## src/rtl/cpu_types_pkg.sv

```systemverilog
// Basic datapath types shared by CPU-side blocks.
package cpu_types_pkg;
  typedef logic [31:0] word_t;
endpackage

```

## src/rtl/dcache_pkg.sv

```systemverilog
// Data cache controller state encoding.
package dcache_pkg;
  typedef enum logic [2:0] {IDLE, WB, FILL, FLUSH, CNT, DONE} dcache_state_t;
endpackage

```

## src/rtl/dcache_way.sv

```systemverilog
// One cache way: tag/valid/dirty/data storage, combinational read, single-index write port.
module dcache_way
  import cpu_types_pkg::*;
#(
  parameter int SETS  = 8,
  parameter int WORDS = 2,
  localparam int IDX_W  = $clog2(SETS),
  localparam int WOFF_W = $clog2(WORDS),
  localparam int TAG_W  = 30 - IDX_W - WOFF_W
) (
  input  logic              CLK,
  input  logic              RST,
  input  logic [IDX_W-1:0]  idx,
  input  logic [WOFF_W-1:0] woff,
  output logic [TAG_W-1:0]  tag,
  output logic              valid,
  output logic              dirty,
  output logic [31:0]       rdata,
  input  logic              data_we,
  input  logic [31:0]       wdata,
  input  logic              tag_we,
  input  logic [TAG_W-1:0]  wtag,
  input  logic              valid_we,
  input  logic              valid_val,
  input  logic              dirty_we,
  input  logic              dirty_val,
  input  logic              inval_all
);
  word_t             data_mem [SETS*WORDS];
  logic [TAG_W-1:0]  tag_mem  [SETS];
  logic [SETS-1:0]   valid_bits;
  logic [SETS-1:0]   dirty_bits;

  assign tag   = tag_mem[idx];
  assign valid = valid_bits[idx];
  assign dirty = dirty_bits[idx];
  assign rdata = data_mem[{idx, woff}];

  // Tag and data arrays carry no reset; valid gates their use.
  always_ff @(posedge CLK) begin
    if (data_we) data_mem[{idx, woff}] <= wdata;
    if (tag_we)  tag_mem[idx] <= wtag;
  end

  always_ff @(posedge CLK) begin
    if (RST) begin
      valid_bits <= '0;
      dirty_bits <= '0;
    end else begin
      if (inval_all)     valid_bits <= '0;
      else if (valid_we) valid_bits[idx] <= valid_val;
      if (dirty_we)      dirty_bits[idx] <= dirty_val;
    end
  end
endmodule

```

## src/rtl/wb_dcache.sv

```systemverilog
// Two-way set-associative write-back, write-allocate data cache with flush and hit counter.
module wb_dcache
  import cpu_types_pkg::*;
  import dcache_pkg::*;
#(
  parameter int          SETS        = 8,
  parameter int          WORDS       = 2,
  parameter logic [31:0] HITCNT_ADDR = 32'h3100
) (
  input  logic        CLK,
  input  logic        RST,
  input  logic        dmemREN,
  input  logic        dmemWEN,
  input  logic [31:0] dmemaddr,
  input  logic [31:0] dmemstore,
  input  logic        halt,
  output logic        dhit,
  output logic [31:0] dmemload,
  output logic        flushed,
  output logic        dREN,
  output logic        dWEN,
  output logic [31:0] daddr,
  output logic [31:0] dstore,
  input  logic [31:0] dload,
  input  logic        dwait
);
  localparam int IDX_W  = $clog2(SETS);
  localparam int WOFF_W = $clog2(WORDS);
  localparam int TAG_W  = 30 - IDX_W - WOFF_W;
  localparam logic [IDX_W-1:0]  LAST_SET  = IDX_W'(SETS - 1);
  localparam logic [WOFF_W-1:0] LAST_WORD = WOFF_W'(WORDS - 1);

  dcache_state_t     state_reg, state_next;
  logic [WOFF_W-1:0] cnt_reg, cnt_next;
  logic              victim_reg, victim_next;
  logic [TAG_W-1:0]  miss_tag_reg, miss_tag_next;
  logic [IDX_W-1:0]  miss_idx_reg, miss_idx_next;
  logic [IDX_W-1:0]  fl_idx_reg, fl_idx_next;
  logic              fl_way_reg, fl_way_next;
  logic [SETS-1:0]   lru_reg, lru_next;
  word_t             hitcount_reg, hitcount_next;
  logic              miss_seen_reg, miss_seen_next;

  logic [TAG_W-1:0]  req_tag;
  logic [IDX_W-1:0]  req_idx;
  logic [WOFF_W-1:0] req_woff;
  logic [IDX_W-1:0]  way_idx;
  logic [WOFF_W-1:0] way_woff;
  logic [TAG_W-1:0]  way_tag [2];
  word_t             way_rdata [2];
  logic [1:0]        way_valid, way_dirty;
  logic [1:0]        data_we, tag_we, valid_we, dirty_we;
  word_t             wdata;
  logic [TAG_W-1:0]  wtag;
  logic              valid_val, dirty_val, inval_all;
  logic              hit0, hit1, hit_way, victim, fl_dirty, fl_step;
  logic              unused_bits;

  assign req_tag     = dmemaddr[31 -: TAG_W];
  assign req_idx     = dmemaddr[2 + WOFF_W +: IDX_W];
  assign req_woff    = dmemaddr[2 +: WOFF_W];
  assign unused_bits = ^dmemaddr[1:0];

  generate
    for (genvar gi = 0; gi < 2; gi++) begin : g_way
      dcache_way #(.SETS(SETS), .WORDS(WORDS)) u_way (
        .CLK(CLK), .RST(RST), .idx(way_idx), .woff(way_woff),
        .tag(way_tag[gi]), .valid(way_valid[gi]), .dirty(way_dirty[gi]), .rdata(way_rdata[gi]),
        .data_we(data_we[gi]), .wdata(wdata), .tag_we(tag_we[gi]), .wtag(wtag),
        .valid_we(valid_we[gi]), .valid_val(valid_val),
        .dirty_we(dirty_we[gi]), .dirty_val(dirty_val), .inval_all(inval_all)
      );
    end
  endgenerate

  assign hit0     = way_valid[0] && (way_tag[0] == req_tag);
  assign hit1     = way_valid[1] && (way_tag[1] == req_tag);
  assign hit_way  = ~hit0;
  // Prefer an empty way before evicting the least recently used one.
  assign victim   = !way_valid[0] ? 1'b0 : (!way_valid[1] ? 1'b1 : lru_reg[req_idx]);
  assign fl_dirty = way_valid[fl_way_reg] && way_dirty[fl_way_reg];

  always_comb begin
    way_idx  = req_idx;
    way_woff = req_woff;
    case (state_reg)
      WB, FILL: begin way_idx = miss_idx_reg; way_woff = cnt_reg; end
      FLUSH:    begin way_idx = fl_idx_reg;   way_woff = cnt_reg; end
      default:  ;
    endcase
  end

  always_comb begin
    state_next = state_reg;     cnt_next = cnt_reg;           victim_next = victim_reg;
    miss_tag_next = miss_tag_reg; miss_idx_next = miss_idx_reg;
    fl_idx_next = fl_idx_reg;   fl_way_next = fl_way_reg;     lru_next = lru_reg;
    hitcount_next = hitcount_reg; miss_seen_next = miss_seen_reg;
    dhit = 1'b0; dmemload = '0; flushed = 1'b0;
    dREN = 1'b0; dWEN = 1'b0; daddr = '0; dstore = '0;
    data_we = '0; tag_we = '0; valid_we = '0; dirty_we = '0;
    wdata = dmemstore; wtag = miss_tag_reg; valid_val = 1'b0; dirty_val = 1'b0;
    inval_all = 1'b0; fl_step = 1'b0;
    case (state_reg)
      IDLE: begin
        if (halt) begin
          state_next = FLUSH; fl_idx_next = '0; fl_way_next = 1'b0; cnt_next = '0;
        end else if (dmemREN || dmemWEN) begin
          if (hit0 || hit1) begin
            dhit = 1'b1;
            if (dmemREN) dmemload = way_rdata[hit_way];
            if (dmemWEN) begin
              data_we[hit_way] = 1'b1; dirty_we[hit_way] = 1'b1; dirty_val = 1'b1;
            end
            lru_next[req_idx] = ~hit_way;
            if (miss_seen_reg) miss_seen_next = 1'b0;
            else               hitcount_next = hitcount_reg + 32'd1;
          end else begin
            victim_next = victim; miss_tag_next = req_tag; miss_idx_next = req_idx;
            cnt_next = '0; miss_seen_next = 1'b1;
            if (way_valid[victim] && way_dirty[victim]) state_next = WB;
            else begin
              state_next = FILL; wtag = req_tag;
              tag_we[victim] = 1'b1; valid_we[victim] = 1'b1;
            end
          end
        end
      end
      WB: begin
        dWEN = 1'b1;
        daddr = {way_tag[victim_reg], miss_idx_reg, cnt_reg, 2'b00};
        dstore = way_rdata[victim_reg];
        if (!dwait) begin
          cnt_next = cnt_reg + WOFF_W'(1);
          if (cnt_reg == LAST_WORD) begin
            // Clean the line and install the new tag as an invalid line for the fill.
            dirty_we[victim_reg] = 1'b1; tag_we[victim_reg] = 1'b1; valid_we[victim_reg] = 1'b1;
            state_next = FILL;
          end
        end
      end
      FILL: begin
        dREN = 1'b1;
        daddr = {miss_tag_reg, miss_idx_reg, cnt_reg, 2'b00};
        wdata = dload;
        if (!dwait) begin
          data_we[victim_reg] = 1'b1;
          cnt_next = cnt_reg + WOFF_W'(1);
          if (cnt_reg == LAST_WORD) begin
            valid_we[victim_reg] = 1'b1; valid_val = 1'b1; dirty_we[victim_reg] = 1'b1;
            state_next = IDLE;
          end
        end
      end
      FLUSH: begin
        if (fl_dirty) begin
          dWEN = 1'b1;
          daddr = {way_tag[fl_way_reg], fl_idx_reg, cnt_reg, 2'b00};
          dstore = way_rdata[fl_way_reg];
          if (!dwait) begin
            cnt_next = cnt_reg + WOFF_W'(1);
            if (cnt_reg == LAST_WORD) begin
              dirty_we[fl_way_reg] = 1'b1; fl_step = 1'b1;
            end
          end
        end else begin
          fl_step = 1'b1;
        end
        if (fl_step) begin
          fl_idx_next = fl_idx_reg + IDX_W'(1);
          if (fl_idx_reg == LAST_SET) begin
            if (fl_way_reg) state_next = CNT;
            else            fl_way_next = 1'b1;
          end
        end
      end
      CNT: begin
        dWEN = 1'b1; daddr = HITCNT_ADDR; dstore = hitcount_reg;
        if (!dwait) begin
          inval_all = 1'b1; state_next = DONE;
        end
      end
      DONE:    flushed = 1'b1;
      default: state_next = IDLE;
    endcase
  end

  always_ff @(posedge CLK) begin
    if (RST) begin
      state_reg <= IDLE;      cnt_reg <= '0;       victim_reg <= 1'b0;
      miss_tag_reg <= '0;     miss_idx_reg <= '0;  fl_idx_reg <= '0;
      fl_way_reg <= 1'b0;     lru_reg <= '0;       hitcount_reg <= '0;
      miss_seen_reg <= 1'b0;
    end else begin
      state_reg <= state_next;       cnt_reg <= cnt_next;          victim_reg <= victim_next;
      miss_tag_reg <= miss_tag_next; miss_idx_reg <= miss_idx_next; fl_idx_reg <= fl_idx_next;
      fl_way_reg <= fl_way_next;     lru_reg <= lru_next;          hitcount_reg <= hitcount_next;
      miss_seen_reg <= miss_seen_next;
    end
  end
endmodule

```

## config.mk

```make
export PLATFORM = asap7
export DESIGN_NAME = wb_dcache
export DESIGN_NICKNAME = d
export VERILOG_FILES = /design/src/rtl/cpu_types_pkg.sv /design/src/rtl/dcache_pkg.sv /design/src/rtl/dcache_way.sv /design/src/rtl/wb_dcache.sv
export SDC_FILE = /design/constraint.sdc
export NUM_CORES = 2
export LEC_CHECK = 0
export ABC_AREA = 1
export BUFFER_PORTS_ARGS = -buffer_cell BUFx2_ASAP7_75t_R
export CAP_MARGIN = 20
export CORE_ASPECT_RATIO = 1.25
export CORE_UTILIZATION = 24
export CORNER = WC
export CTS_CLUSTER_SIZE = 16
export DETAILED_ROUTE_END_ITERATION = 10
export PLACE_DENSITY_LB_ADDON = 0.1
export SYNTH_ARGS = -nofsm -noshare
export SYNTH_HDL_FRONTEND = slang
export SYNTH_SLANG_ARGS = --single-unit
```

## constraint.sdc

```tcl
# times in ps, capacitances in fF
create_clock -name CLK -period 2640 [get_ports CLK]
set_input_delay 264 -clock CLK [delete_from_list [all_inputs] [get_ports CLK]]
set_output_delay 264 -clock CLK [all_outputs]
set_load 5 [all_outputs]
```

* After elaboration in Yosys (flattened, before gate mapping)
Memory sizes are Yosys's and may differ from the RTL's. Index checks and enable logic that the tools add are counted.
Word-level totals: output and inout port bits 100, flip-flop bits (word level) 111, bits of input ports 102, logic and storage cells 233, memory bits (writable) 1440, memories kept 4
Cells by class: equality and inequality tests 20, multiplexer cells 142, $add $sub $neg 3, $lt $le $gt $ge 15, reduce and logical (&&, ||, !) cells 27, bitwise operators 8
Memories:
- g_way[0].u_way.data_mem | depth 16, bits a word 32, read ports 1, clocked after Yosys merged registers in 0, write ports 1, line dcache_way.sv:29 | word_t data_mem [SETS*WORDS];
- g_way[1].u_way.data_mem | depth 16, bits a word 32, read ports 1, clocked after Yosys merged registers in 0, write ports 1, line dcache_way.sv:29
- g_way[0].u_way.tag_mem | depth 8, bits a word 26, read ports 1, clocked after Yosys merged registers in 0, write ports 1, line dcache_way.sv:30 | logic [TAG_W-1:0] tag_mem [SETS];
- g_way[1].u_way.tag_mem | depth 8, bits a word 26, read ports 1, clocked after Yosys merged registers in 0, write ports 1, line dcache_way.sv:30
Operators by type and width (number):
- $mux 32 | 17
- $mux 26 | 11
- $pmux 32 s4 | 1
- $pmux 32 s3 | 1
- $mux 1 | 58
- $eq 26x26->1 | 2
- $bwmux 8 | 5
- $mux 3 | 13
- $add 32x1->32 const B | 1
- $mux 2 | 15
- $ne 2x2->1 const B | 10
- $pmux 3 s6 | 1
- $reduce_and 4->1 | 4
- $bmux 1 s3 | 5
- $pmux 2 s2 | 3
- $pmux 3 s2 | 2
- $reduce_and 11->1 | 1
- $logic_and 1x1->1 | 10
- $eq 3x3->1 const B | 3
- $lt 1x2->1 const B | 4
- $lt 3x4->1 const B | 2
- $demux 1 s3 | 2
- $eq 3x2->1 const B | 2
- $ge 2x2->1 const B | 3
- 20 further kinds | 39

* Depth between registers and ports, before layout
word-level depth 18, depth in mapped cells 28, depth with buffers taken out 21

* By module
Synthesis repeated with hierarchy kept, for this count alone.
Unflattened totals: cells, all modules 9933, area, all modules 1243.484 sq um
Modules (own cells, without submodules):
- dcache_way (g_way[1].u_way) | times used 1, cells an instance 4085, sequential area each 214.618 sq um, area each 531.820 sq um
- dcache_way (g_way[0].u_way) | times used 1, cells an instance 4083, sequential area each 214.618 sq um, area each 529.925 sq um
- wb_dcache | times used 1, cells an instance 1765, sequential area each 23.036 sq um, area each 181.740 sq um

* Worst setup path before layout
Ideal clock, no wire load.
path kind input-to-output, start point in dmemaddr[3], end point out dstore[24], slack 1335.3 ps, stages on the path 18, buffers on the path 6, arrival 1040.7 ps, data required time 2376.0 ps, cells stage by stage INVx1 > AOI21x1 > AOI21x1 > BUFx3 > NAND2x2 > BUFx4f > BUFx3 > BUFx3 > NAND2x1 > NOR2x1 > INVx1 > BUFx2 > BUFx2 > OA22x2 > AND4x1 > NOR2x1 > OA21x2 > OR3x1
Between the ends: word-level cells in the longest chain between the ends 8, elaborated cells on any way between the ends 24, classes of those cells mux: 21; reduce/logical: 1; memory: 2
Ends and longest elaborated chain:
- start: declaration | line wb_dcache.sv:14 | input logic [31:0] dmemaddr,
- $pmux 3 s2 * | line wb_dcache.sv:86 | case (state_reg)
- parallel branches: the longest is 6 deep, another holds $mem_v2 16x32
- $pmux 32 s3 * | line wb_dcache.sv:103 | case (state_reg)
- end: declaration | line wb_dcache.sv:23 | output logic [31:0] dstore,
Mark *: on every way between the ends. The select of a mux whose other input is x is not followed.

* Final worst setup path
start point reg state_reg[2], end point out dmemload[26]
Between the ends: word-level cells in the longest chain between the ends 16, elaborated cells on any way between the ends 31, classes of those cells eq/ne: 5; mux: 14; bitwise: 2; reduce/logical: 6; memory: 4
Ends and longest elaborated chain:
- start: declaration | line wb_dcache.sv:33 | dcache_state_t state_reg, state_next;
- start signal: assignment | line wb_dcache.sv:194 | state_reg <= state_next; cnt_reg <= cnt_next; victim_reg <= victim_next;
- $eq 3x2->1 / $eq 3x1->1 (equally long branches) | line wb_dcache.sv:86
- $reduce_or 2->1 (no source line)
- $pmux 3 s2 | line wb_dcache.sv:86
- $mem_v2 8x26 / $bmux 1 s3 (equally long branches)
- $eq 26x26->1 / $mux 1 (equally long branches) | line wb_dcache.sv:76, dcache_way.sv:35
- $logic_and 1x1->1 | line wb_dcache.sv:76 | assign hit0 = way_valid[0] && (way_tag[0] == req_tag);
- $not 1->1 | line wb_dcache.sv:78 | assign hit_way = ~hit0;
- $not 1->2 (not written as such) | line wb_dcache.sv:110 | if (dmemREN) dmemload = way_rdata[hit_way];
- $mux 32 (not written as such) (3 in a row) | line wb_dcache.sv:110
- $mux 32 | line wb_dcache.sv:110
- $mux 32 | line wb_dcache.sv:108 | if (hit0 || hit1) begin
- $mux 32 | line wb_dcache.sv:107 | end else if (dmemREN || dmemWEN) begin
- $mux 32 | line wb_dcache.sv:105 | if (halt) begin
- $mux 32 * | line wb_dcache.sv:103
- end: declaration | line wb_dcache.sv:18 | output logic [31:0] dmemload,
Every way passes the cells marked *; elsewhere a longest branch is shown, timed or not. The select of a mux whose other input is x is not followed.

==> flow_summary.json <==
{
  "ys.flop_type": "DFFHQNx1",
  "ctsResizeCount": 0,
  "yosysTopAreaCell": "DFFHQNx1",
  "fp.dieW_um": 66.7,
  "clk_pin_slew_worst_paths_ps": 20,
  "numCtsBuffers": 113,
  "rsz0062_at_grt": "false",
  "yosysUniqueCellTypes": 44,
  "finalHoldViolations": 0,
  "antenna_cells": 0,
  "instances_no_fill": 10500,
  "drc": 0,
  "grt_usage": 0.100,
  "cts_setup_buffers": 0,
  "combPwrFrac": 0.477,
  "min_period_ps": 2158,
  "start_util": 0.241,
  "final_nets": 9693,
  "grt_max_degree": 63,
  "finClkSkew_ps": 21.5,
  "async_reset_ff_frac": 0,
  "die_area_um2": 5520,
  "cap_viol_max_count": 0,
  "dp_hpwl_um": 31600,
  "vias": 90700,
  "clock_latency_ps": 176,
  "setup_viol": 0,
  "seqPwrFrac": 0.320,
  "core_um2": 5210,
  "globalRoutem2Util": 0.226,
  "ctsHoldBuffers": 0,
  "status": "completed",
  "drive_gt1_frac": 0.157,
  "port_buffers": 197,
  "grt_overflow": 0,
  "syn_to_final_growth_pct": 4.43,
  "critPathLaunchType": "flop",
  "wl_m2_um": 19100,
  "clock_sink_count": 1551,
  "synth_area_per_cell_um2": 0.128,
  "std_cell_rows": 299,
  "crit_chain": "INVx4 -> NOR2x2 -> NAND2x2 -> OAI21x1 -> BUFx3 -> BUFx5 -> BUFx2 -> OAI21x1 -> AOI21x1 -> OAI21x1 -> NAND3x1 -> NAND2x1 -> NOR2x1 -> NAND2x1 -> NOR2x1 -> NAND2x1 -> NOR2x1 -> BUFx3 -> OAI21x1 -> NOR2x1 -> BUFx2 -> OA21x2 -> BUFx2",
  "slew_violations": 0,
  "worst_pin_slew_ps": 299,
  "netlist_area_um2": 1250,
  "largest_reg_flops": 1024,
  "m4_length_um": 2540,
  "crit_fanout": 30,
  "synth.yosys.seq_area_share": 0.361,
  "worstPathRequired_ps": 2376,
  "grt_pass1_wl_um": 62900,
  "drt_iter0_drc": 1277,
  "cts_max_path_buffers": 4,
  "cts_max_level": 3,
  "fmax_ghz": 0.463,
  "powerDensity_nw_per_um2": 2120,
  "ant_nets": 0,
  "sw_frac_of_total": 0.413,
  "routed_wl_um": 47700,
  "pwr-share-clk": 0.202,
  "dp.cells": 10400,
  "holdWs_ps": 77.0,
  "hold_class": "reg -> reg",
  "place_congestion": 0.570,
  "fin_setup_tns_ps": 0,
  "power_leakage_nw": 15800,
  "cts-root-buf": "BUFx16f",
  "path_class": "reg -> out",
  "use_m3": 0.227,
  "wl_per_cell_um": 4.54,
  "worst_path_max_delay_cell": "DFFHQNx1",
  "gr-usage-m4": 0.0158,
  "cts_tree": "built",
  "p_sw_mw": 1.14,
  "synth_common_cells": "1551 x DFFHQNx1, 1389 x NAND2x1, 1326 x NOR2x1",
  "post-route-period-util": 0.817,
  "wl_m3_um": 25300,
  "dieHeight_um": 82.8,
  "grt_pass1_vias": 78000,
  "avgViaCountPerCell": 8.62,
  "yosys.cell_count.top_type": "DFFHQNx1",
  "p_int_mw": 1.61,
  "synthTopCellsByArea": "DFFHQNx1 36%, NAND2x1 9.7%, NOR2x1 9.2%",
  "cp.arrival_ps": 1894,
  "max_stage_delay_ps": 148,
  "syn-instance-count": 9824,
  "end_kind": "primary output",
  "relSlewSlack": 0.0665,
  "firstDrtPassIters": 6,
  "yosys.area.top_type_share": 0.361,
  "ys_seq_elements": 1551,
  "grt_busiest_layer": "M3",
  "ir_worst_vdd_mv": 0.900,
  "io-pin-count": 202,
  "yosysWarnings": 1
}
[power groups by stage]
stage,combinational [mW],sequential (mW),clock [mW]
after floorplan,1.03,0.896,0
after global placement,1.33,0.906,0
after detailed placement,1.34,0.907,0
after CTS,1.34,0.888,0.568
after global routing,1.39,0.895,0.586
final,1.32,0.888,0.560
[cell type report]
type,count,area (µm²)
sequential,1551,452
multi-input combinational,6755,705
tie,2,0.0875
timing repair buffer,485,42.3
clock buffer,138,51.7
inverter,683,31.2
tap,899,26.2
fill,22500,3900
clock inverter,3,0.627
[cells by family (layout without fill, tap and decap cells)]
kind of cell           count (synthesis)  count (layout)  synth area share
AND/OR/NAND/NOR                     3540            3540             0.272
buffers and inverters               1517            1309            0.0773
AO/OA/AOI/OAI                       3191            3191             0.287
flip-flops                          1551            1551             0.361
other                                  1               2         0.0000349
XOR/XNOR                              24              24           0.00307
[placed cells by master (no fill, tap or decap), types with 13 or more instances in the layout]
master	instances
NOR2x1	1326
OA211x2	41
AO221x1	53
OR3x1	95
NAND2x1	1389
INVx2	21
AOI211x1	13
AND3x1	103
AO21x1	728
BUFx2	318
INVx1	630
DFFHQNx1	1548
BUFx3	68
AOI21x1	833
OA21x2	264
AND2x2	124
NOR2x2	22
AND5x1	18
INVx3	25
OAI22x1	47
XOR2x2	23
OA22x2	309
BUFx6f	25
BUFx5	82
AO32x1	42
AND4x1	53
AO21x2	32
NAND3x1	383
BUFx24	106
OAI21x1	818
[metrics by stage]
step	area [µm²]	setup WS, ps	total power [mW]	util
after floorplan	1250	1335	1.92	-
after global placement	1260	643	2.24	0.241
after detailed placement	1260	642	2.24	0.241
after CTS	1310	447	2.80	0.251
after global routing	1310	394	2.87	0.251
final	1310	482	2.77	0.251
[layer usage]
layer	vias up	part of all wire
M3	3914	0.53
M6	0	0
M5	0	0.016
M7	-	0
M2	54300	0.40
M4	389	0.053
M1	32100	-
[path summary, 6_finish.rpt]
| kind | start | end | slack (ps) | cells after the start |
|---|---|---|---|---|
| max reg2reg | state_reg[2] | g_way[0].u_way.tag_mem[4][12] | 642 | 25 |
| max | state_reg[2] | dmemload[26] | 482 | 23 |
| min | g_way[1].u_way.data_mem[3][6] | g_way[1].u_way.data_mem[3][6] | 77 | 1 |
| min reg2reg | g_way[1].u_way.data_mem[3][6] | g_way[1].u_way.data_mem[3][6] | 77 | 1 |
[worst max-delay path, delay by kind of cell (launching register included)]
kind | cells | cell delay, ps
buffers and inverters | 7 | 708
AND/OR/NAND/NOR | 10 | 469
flip-flops | 1 | 148
AO/OA/AOI/OAI | 6 | 283
(Power assumes the default switching activity.)
